**src/rtl/bcd_sum_display.sv**
```systemverilog
// Collects digit-serial BCD sums (LSD first) into a 4-digit register and drives a
// multiplexed active-low 4-digit 7-segment display, with a sticky non-BCD flag.
module bcd_sum_display #(
    parameter int REFRESH_DIV = 100000,
    parameter bit BLANK_LZ    = 1'b1
) (
    input  logic       clk,
    input  logic       rst_n,
    input  logic       load,
    input  logic [3:0] sum_in,
    input  logic       cout_in,
    input  logic       clear,
    output logic [6:0] seg,
    output logic       dp,
    output logic [3:0] an,
    output logic       frame_done,
    output logic       bcd_err
);

    localparam int CNT_W = $clog2(REFRESH_DIV);

    localparam logic [6:0] SEG_BLANK = 7'b1111111;
    localparam logic [6:0] SEG_DASH  = 7'b0111111;

    logic [3:0][3:0]   r_digits;      // [3] = d3 (MSD), [0] = d0 (LSD)
    logic              r_carry;
    logic [1:0]        r_dig_cnt;
    logic [CNT_W-1:0]  r_refresh_cnt;
    logic [1:0]        r_scan_idx;
    logic [6:0]        r_seg;
    logic              r_dp;
    logic [3:0]        r_an;
    logic              r_frame_done;
    logic              r_bcd_err;

    logic              w_load;
    logic              w_refresh_wrap;
    logic [3:0]        w_zero;
    logic [3:0]        w_blank;
    logic [3:0]        w_digit;
    logic [6:0]        w_seg_next;

    function automatic logic [6:0] seg_decode(input logic [3:0] v);
        case (v)
            4'd0:    seg_decode = 7'b1000000;
            4'd1:    seg_decode = 7'b1111001;
            4'd2:    seg_decode = 7'b0100100;
            4'd3:    seg_decode = 7'b0110000;
            4'd4:    seg_decode = 7'b0011001;
            4'd5:    seg_decode = 7'b0010010;
            4'd6:    seg_decode = 7'b0000010;
            4'd7:    seg_decode = 7'b1111000;
            4'd8:    seg_decode = 7'b0000000;
            4'd9:    seg_decode = 7'b0010000;
            default: seg_decode = SEG_DASH;
        endcase
    endfunction

    assign w_load         = load && !clear;
    assign w_refresh_wrap = (r_refresh_cnt == CNT_W'(REFRESH_DIV - 1));

    // A digit is a leading zero only if it and every digit above it are zero.
    always_comb begin
        for (int k = 0; k < 4; k++) begin
            w_zero[k] = (r_digits[k] == 4'd0);
        end
        w_blank    = 4'b0000;
        if (BLANK_LZ) begin
            w_blank[3] = w_zero[3];
            w_blank[2] = w_zero[3] && w_zero[2];
            w_blank[1] = w_zero[3] && w_zero[2] && w_zero[1];
        end
        w_digit    = r_digits[r_scan_idx];
        w_seg_next = w_blank[r_scan_idx] ? SEG_BLANK : seg_decode(w_digit);
    end

    // NOTE: the digit store is a handful of flops that must read 0 after reset,
    // so it is reset like any other register rather than left as uninitialised RAM.
    always_ff @(posedge clk or negedge rst_n) begin
        if (!rst_n) begin
            r_digits     <= '0;
            r_carry      <= 1'b0;
            r_dig_cnt    <= 2'd0;
            r_frame_done <= 1'b0;
            r_bcd_err    <= 1'b0;
        end else begin
            r_frame_done <= w_load && (r_dig_cnt == 2'd3);
            if (clear) begin
                r_digits  <= '0;
                r_carry   <= 1'b0;
                r_dig_cnt <= 2'd0;
                r_bcd_err <= 1'b0;
            end else if (load) begin
                r_digits  <= {sum_in, r_digits[3:1]};
                r_carry   <= cout_in;
                r_dig_cnt <= r_dig_cnt + 2'd1;
                if (sum_in > 4'd9) begin
                    r_bcd_err <= 1'b1;
                end
            end
        end
    end

    // Scan logic is independent of clear so the display never glitches on a clear.
    always_ff @(posedge clk or negedge rst_n) begin
        if (!rst_n) begin
            r_refresh_cnt <= '0;
            r_scan_idx    <= 2'd0;
            r_an          <= 4'b1110;
            r_seg         <= 7'b1000000;
            r_dp          <= 1'b1;
        end else begin
            if (w_refresh_wrap) begin
                r_refresh_cnt <= '0;
                r_scan_idx    <= r_scan_idx + 2'd1;
            end else begin
                r_refresh_cnt <= r_refresh_cnt + 1'b1;
            end
            r_an  <= ~(4'b0001 << r_scan_idx);
            r_seg <= w_seg_next;
            r_dp  <= !((r_scan_idx == 2'd3) && r_carry);
        end
    end

    assign seg        = r_seg;
    assign dp         = r_dp;
    assign an         = r_an;
    assign frame_done = r_frame_done;
    assign bcd_err    = r_bcd_err;

endmodule
```
**config.mk**
```make
export PLATFORM = asap7
export DESIGN_NAME = bcd_sum_display
export DESIGN_NICKNAME = d
export VERILOG_FILES = /design/src/rtl/bcd_sum_display.sv
export SDC_FILE = /design/constraint.sdc
export NUM_CORES = 1
export LEC_CHECK = 0
export BUFFER_PORTS_ARGS = -buffer_cell BUFx2_ASAP7_75t_R
export CAP_MARGIN = 20
export CORE_MARGIN = 3
export CORE_UTILIZATION = 54
export CORNER = WC
export DETAILED_ROUTE_END_ITERATION = 7
export GPL_ROUTABILITY_DRIVEN = 0
export PLACE_DENSITY = 0.78
export SYNTH_ARGS = -nofsm -noshare
export SYNTH_HDL_FRONTEND = slang
export SYNTH_SLANG_ARGS = --single-unit
```
**constraint.sdc**
```tcl
# times in ps, capacitances in fF
create_clock -name clk -period 480 [get_ports clk]
set_clock_uncertainty 15 [all_clocks]
set_input_delay 72 -clock clk [delete_from_list [all_inputs] [get_ports clk]]
set_output_delay 72 -clock clk [all_outputs]
set_load 5 [all_outputs]
```
# Yosys cells after proc, flatten, opt, wreduce, memory -nomap -nowiden

Memories as Yosys holds them, arrays and structs flattened.
Cells that the tools add are included.

Register bits after elaboration: 52
Bits in latches: 0
Memory bits (writable): 0
Bits in read-only memories: 112
Logic and storage cells: 52
Memories kept: 1

Add/subtract/negate cells: 3
Multiply operators: 0
Div/mod/pow operators: 0
$lt $le $gt $ge: 2
Equality and inequality tests: 3
Shift-type cells: 1
Multiplexer cells: 15
Bitwise operators: 1
Reductions and logical operators: 13

Memories:

| memory           | depth | bits a word | read ports | clocked after memory_dff | write ports | line | RTL |
|---|---|---|---|---|---|---|---|
| (name not given) | 16    | 7           | 1          | 0                        | 0           | 44   | `case (v)` |

Operators with widths:

| kind                                                                 | count |
|---|---|
| 16-bit 2-to-1 mux                                                    | 2 |
| 17-bit by 1-bit adder with 17-bit output, second input constant      | 1 |
| 17-bit equality test, second input constant                          | 1 |
| 17-bit 2-to-1 mux                                                    | 1 |
| 4-bit zero test                                                      | 3 |
| 4-bit binary-select mux with 2-bit select                            | 1 |
| 7-bit 2-to-1 mux                                                     | 1 |
| 1-bit 2-to-1 mux                                                     | 6 |
| 1-bit logical AND                                                    | 5 |
| 2-bit by 1-bit adder with 2-bit output, second input constant        | 2 |
| 2-bit equality test, second input constant                           | 2 |
| 4-bit > comparator, second input constant                            | 1 |
| 2-bit 2-to-1 mux                                                     | 2 |
| 4-bit 2-to-1 mux                                                     | 1 |
| 4-bit inverter                                                       | 1 |
| 2-bit nonzero test                                                   | 2 |
| 1-bit by 2-bit left shift with 4-bit output, first input constant    | 1 |
| 2-bit by 3-bit < comparator with 1-bit output, second input constant | 1 |
| 1-bit binary-select mux with 2-bit select                            | 1 |
| 1-bit zero test                                                      | 2 |
| 2-bit AND reduction                                                  | 1 |

# Depth between registers and ports, before layout

Gate-level depths: netlist of the first run.

Word-level depth: 6
Mapped depth: 6

# Least setup slack after synthesis of the first run

No wires, ideal clock.

Kind: reg-to-reg
Start: reg r_refresh_cnt[0]
End: reg r_refresh_cnt[16]
Library setup time: 12.1 ps
Arrival: 467.4 ps
Setup slack: -14.4 ps
Cell stages (with the launch flop): 6
Period minus slack after synthesis: 494.4 ps
Path through: DFFASRHQNx1 > OR5x2 > OR3x2 > OR5x1 > OA211x2 > AO21x2

Word-level cells in the longest chain between the ends: 2

RTL lines:

| element                                                                                 | line    | RTL |
|---|---|---|
| start: declaration                                                                      | 28      | `logic [CNT_W-1:0] r_refresh_cnt;` |
| start signal: assignment                                                                | 117     | `r_refresh_cnt <= r_refresh_cnt + 1'b1;` |
| 17-bit by 1-bit adder with 17-bit output / 17-bit equality test (equally long branches) | 117, 60 |  |
| 17-bit 2-to-1 mux (*)                                                                   | 113     | `if (w_refresh_wrap) begin` |

Mark *: on every way between the ends. The rest lies on a longest branch, timed or not.
A chain may end at the register's enable or synchronous reset.

# Worst setup path after layout of the first run

Same ends and word-level chain as after synthesis.

==> summary.md, run 1 <==
| Metric | Value |
|---|---|
| Status | finished clean |
| Largest net degree at the start of global routing | 34 |
| Synth Flop Type | DFFASRHQNx1 |
| Count of buffer and inverter cells on the critical path | 0 |
| Post-Syn Area | roughly 39 um2 |
| Peak supply drop | 0.00111 V |
| Tcrit/Tclk final | 97.6% |
| Number of synthesized register bits | 52 |
| IO Pins | 23 |
| Lkg Pwr | 443 nW |
| CP arrival | 543 ps |
| Setup TNS | 0 ps |
| Detailed router's first-iteration violation count | between 60 and 70 |
| # diodes | 0 |
| Vias in the first global route | 2204 |
| Die W | approximately 14 um |
| Grt ovf | 0 |
| Slew at the pin closest to its max-slew limit | 239 ps |
| Via count | 2443 |
| Root Driver | BUFx2 |
| CP max FO | 5 |
| CTS sink count | 52 |
| Total Wirelength | 626 um |
| Yosys synthesis warning count | 1 |
| Syn avg cell area | around 0.15 um2 |
| Final hold violation count | 0 |
| Crit path required time | 555 ps |
| Ys async rst share | 100% |
| Die area | 209 um2 |
| Slew margin rel. | 25.4% |
| Worst min path class | input port to flip-flop |
| CTS clk-pin slew, worst paths | 78 ps |
| WL/cell | 1.58 um |
| Starting Density | 56.5% |
| Top cells by count, synth | DFFASRHQNx1 (52), INVx1 (34), NAND2x1 (25) |
| Crit path time final | 469 ps |
| Final instance area | 45.5 um2 |
| Pwr Total | 0.150 mW |
| GRT Total Usage | 3.69% |
| Clock Latency Late Sink | 89 ps |
| Leading area contributor after synthesis | DFFASRHQNx1 |
| Cell count after synthesis | 252 |
| Final nets | 345 |
| Dominant cell by count in the synthesized netlist | DFFASRHQNx1 |
| Final slew viol count | 0 |
| Post-synth top area share | 51.1% |
| Max Root-Sink Buffers | 2 |
| Max Cap Viol | 0 |
| Cell variety after synth | 28 |
| Synth top area cells | DFFASRHQNx1 (51%), NAND2x1 (5.7%), OA211x2 (5.4%) |
| WS Path Type | flip-flop to flip-flop |
| Crit-path slowest cell | DFFASRHQNx1 |
| Sequential share of the synthesized area | 51.1% |
| Final setup vio count | 0 |
| H-tree levels | 2 |
| Core footprint | 68.2 um2 |
| Rows | 30 |
| Dpl hpwl | 460 um |
| Peak Freq | 2.13 GHz |
| DRC viols | 0 |
| Crit. End Element | flip-flop |
| Cell breakdown of the critical path | OR5x2, OR3x2, OR5x1, OA211x2, AO21x2 |
| Placed inst area | 43.6 um2 |
| IO buf count | 22 |
| Total iterations of the first detailed-routing run | 3 |
| CTS tree | done |
| DR vias/cell | 6.15 |
| Post-route ant nets | 0 |
| First-pass GRT wire length | approximately 1000 um |
| RSZ-0062 raised after global routing | no |
| Die Ht | 14.5 um |
| Ratio of cells with drive above 1 in the final layout | 36.5% |
| Top Family by Delay on Critical Path | simple AND/OR/NAND/NOR gates |
| P&R area growth vs syn | 17.9% |
| CP Launch Type | flip-flop |
| Pwr/cell area | ~3300 nW/um2 |
| CP max stage delay | about 110 ps |
| CTS buffer count | 5 |
| Fillers | 358 |
-- final cells by class --
type	instances	area, um2	area share (%)
Clock buffer	5	0.365	0.801
Clock inverter	3	0.539	1.19
Inverter	34	1.50	3.30
Multi-Input combinational cell	141	15.6	34.3
Sequential cell	52	19.7	43.3
Tap cell	60	1.75	3.85
Tie cell	52	2.27	5.00
Timing Repair Buffer	50	3.76	8.27
-- registers in the layout, indices dropped and copies added (netlist names) --
register       cells
an                 4
bcd_err            1
frame_done         1
r_carry            1
r_refresh_cnt     17
r_scan_idx         2
r_dig_cnt          2
dp                 1
r_digits          16
seg                7
-- worst register-to-register path: cells and delay by family (launching register included) --
kind | cells | stage delay (ps)
flops | 1 | 109
simple gates | 3 | 251
compound gates | 2 | 94
-- cells by family after synthesis --
family	synth area share (%)
AO/OA/AOI/OAI	17.3
XOR/XNOR	4.57
buffers and inverters	8.39
flip-flops	51.1
other	0.113
AND/OR/NAND/NOR	18.5
-- power breakdown --
group | total (mW) | internal [mW] | switching, mW | leakage (nW)
clock network | 0.0468 | 0.0125 | 0.0343 | 10.3
registers | 0.0748 | 0.0714 | 0.00330 | 111
logic | 0.0283 | 0.0120 | 0.0160 | 322
total | 0.150 | 0.0959 | 0.0535 | 443
-- what timing repair did --
action / 4_1_cts / 5_1_grt
setup buffers: 1 / 6
pin swaps: 0 / 4
gates resized for setup: 0 / 1
hold endpoints to repair: 10 / 0
hold buffers: 7 / 0
endpoints found under the setup margin: 1 / 3
-- path summary, 6_finish.rpt --
check | slack [ps] | end | cells past startpoint | startpoint
hold / removal | 16 | r_digits[15] | 3 | sum_in[3]
hold reg to reg | 89 | frame_done | 2 | r_dig_cnt[1]
setup / recovery | 11 | r_refresh_cnt[16] | 5 | r_refresh_cnt[0]
setup reg to reg | 11 | r_refresh_cnt[16] | 5 | r_refresh_cnt[0]
max in group asynchronous | 261 | r_refresh_cnt[10] | 3 | rst_n
min in group asynchronous | 18 | r_refresh_cnt[12] | 2 | rst_n
-- metrics by stage --
step | instances | setup slack [ps] | utilization [%] | hold WS [ps]
4_1_cts | 391 | 5.97 | 66.0 | 12.8
2_1_floorplan | 303 | 2.37 | - | 14.2
3_5_place_dp | 375 | 9.82 | 63.8 | 91.9
5_1_grt | 397 | 0.992 | 66.7 | 10.5
3_3_place_gp | 375 | 12.0 | 63.8 | 91.8
6_report | 397 | 11.3 | 66.7 | 15.8
-- layout by cell type, fill, tap and decap left out, types with 7 or more instances in the layout --
| master | count |
|---|---|
| AND2x2 | 12 |
| INVx1 | 33 |
| AO211x2 | 7 |
| OAI21x1 | 9 |
| BUFx2 | 53 |
| OA211x2 | 18 |
| AND4x1 | 7 |
| AO21x1 | 8 |
| NAND2x1 | 25 |
| DFFASRHQNx1 | 52 |
| TIEHIx1 | 52 |
-- routing by layer --
metal	up-vias	track usage (%)	part of all wire, %	wire length, um
M7	-	0	0	0
M6	0	0	0	0
M5	0	0.949	1.8	11
M4	11	1.64	9.4	59
M3	114	6.77	48	299
M2	1377	8.65	41	256
M1	941	-	-	-
(Power assumes the default switching activity.)
==> run 2, diff against run 1 <==
SETUP_SLACK_MARGIN = 20.0   (was default)
==> summary.md, run 2 (same netlist as run 1, synthesis figures left out) <==
| Metric | Value |
|---|---|
| Die area | 209 um2 |
| H-tree levels | 2 |
| Clock power share | between 30% and 40% |
| WL/cell | 1.49 um |
| CTS buffer count | 5 |
| DRC viols | 0 |
| GRT Total Usage | 3.53% |
| Reg-to-reg startpoint | r_refresh_cnt[4] |
| IO Pins | 23 |
| Logic pwr share | 18.0% |
| CTS sink count | 52 |
| CP max FO | 4 |
| Grt ovf | 0 |
| First-pass GRT wire length | approximately 1000 um |
| Status | finished clean |
| Crit path required time | between 500 and 600 ps |
| Max reg flops | 17 |
| Most frequent cells in the layout | BUFx2 (53), DFFASRHQNx1 (52), TIEHIx1 (52), INVx1 (34), NAND2x1 (25) |
| Vias in the first global route | 2189 |
| P_int | 0.105 mW |
| Detailed router's first-iteration violation count | 87 |
| Most common cell after layout, fill and taps aside | BUFx2 |
| Worst min path class | input port to flip-flop |
| Switching portion of total power | between 30% and 40% |
| Ratio of cells with drive above 1 in the final layout | 36.4% |
| Largest register by flop count | r_refresh_cnt |
| Final setup vio count | 0 |
| Switching power | 0.0504 mW |
| Peak Freq | 2.18 GHz |
| CP Launch Type | flip-flop |
| Final nets | about 350 |
| Root Driver | BUFx2 |
| Dpl hpwl | 451 um |
| # diodes | 0 |
| Placed cells | 376 |
| Die Ht | 14.5 um |
| Pwr/cell area | 3440 nW/um2 |
| IO buf count | 22 |
| Via count | 2398 |
| Post-route ant nets | 0 |
| Total iterations of the first detailed-routing run | 2 |
| Setup TNS | 0 ps |
| P&R area growth vs syn | 17.8% |
| Crit. Startpoint | r_refresh_cnt[4] |
| Flop pwr share | 47.8% |
| Slew margin rel. | 36.6% |
| CP arrival | roughly 530 ps |
| Lkg Pwr | roughly 450 nW |
| Final slew viol count | 0 |
| Core footprint | approximately 68 um2 |
| Pwr Total | 0.156 mW |
| Tcrit/Tclk final | 95.5% |
| DR vias/cell | 6.03 |
| Die W | 14.5 um |
| Layout Cells excl Fill | 398 |
| Rows | 30 |
| Max Root-Sink Buffers | 2 |
| Starting Density | 56.5% |
| Crit path time final | 458 ps |
| Slew at the pin closest to its max-slew limit | 203 ps |
| CTS clk-pin slew, worst paths | 75 ps |
| Peak supply drop | 0.00148 V |
| WS Path Type | flip-flop to flip-flop |
| Max Cap Viol | 0 |
| Crit. End Element | flip-flop |
| CTS resizes | 0 |
| Final hold violation count | 0 |
| Clock Latency Late Sink | 88 ps |
| Hold path start | clear |
| Total Wirelength | 594 um |
| Largest net degree at the start of global routing | 31 |
| RSZ-0062 raised after global routing | yes |
| CTS tree | done |
==> run 2: path summary, 6_finish.rpt <==
check                                         end  slack [ps]  depth (start not counted)
worst max-delay path            r_refresh_cnt[16]          22                          5
worst max register to register  r_refresh_cnt[16]          22                          5
worst min register to register         frame_done          88                          2
worst min-delay path                   frame_done           5                          4
max in group asynchronous                 bcd_err         278                          3
min in group asynchronous       r_refresh_cnt[16]          17                          2
==> run 2: routing by layer <==
metal / global-route usage, % / wire length [um] / vias to the layer above
M4: 1.87 / 58 / 9
M2: 8.06 / 245 / 1348
M7: 0 / 0 / -
M6: 0 / 0 / 0
M1: - / - / 943
M3: 6.56 / 282 / 98
M5: 0.740 / 7 / 0
==> run 2: worst max-delay path, cell delays in order (launching register included) <==
cell	delay, ps
DFFASRHQNx1	107
OR5x2	101
OR3x2	65
OR5x1	75
OA211x2	54
AO21x2	39
==> run 2: what timing repair did <==
action / in CTS / in global routing
endpoints found under the setup margin: 4 / 5
hold buffers: 3 / 3
endpoints found under the hold margin: 26 / 3
pin swaps: 3 / 4
setup buffers: 7 / 1
==> run 2: metrics by stage <==
step	utilization [%]	setup WS [ps]	area (um2)	hold slack [ps]
global route	66.6	3.78	45.4	2.58
finish	66.6	21.6	45.4	5.31
global placement	63.8	25.8	43.5	91.0
floorplan	-	4.27	40.8	14.2
detailed placement	63.8	19.4	43.5	92.1
CTS	66.2	20.9	45.1	1.45
==> run 2: layout make-up <==
type | count | area, um2
timing repair buffer | 51 | 3.76
clock buffer | 7 | 0.744
multi-input combinational | 141 | 15.6
fill | 342 | 22.8
sequential | 52 | 19.7
clock inverter | 1 | 0.117
tie | 52 | 2.27
inverter | 34 | 1.49
tap | 60 | 1.75
==> run 2: power by group through the flow <==
| stage | clock network [mW] | registers (mW) | logic [mW] |
|---|---|---|---|
| final | 0.0535 | 0.0747 | 0.0280 |
| after detailed placement | 0 | 0.0769 | 0.0275 |
| after global placement | 0 | 0.0769 | 0.0272 |
| after CTS | 0.0541 | 0.0747 | 0.0279 |
| after global routing | 0.0573 | 0.0751 | 0.0299 |
| after floorplan | 0 | 0.0764 | 0.0233 |
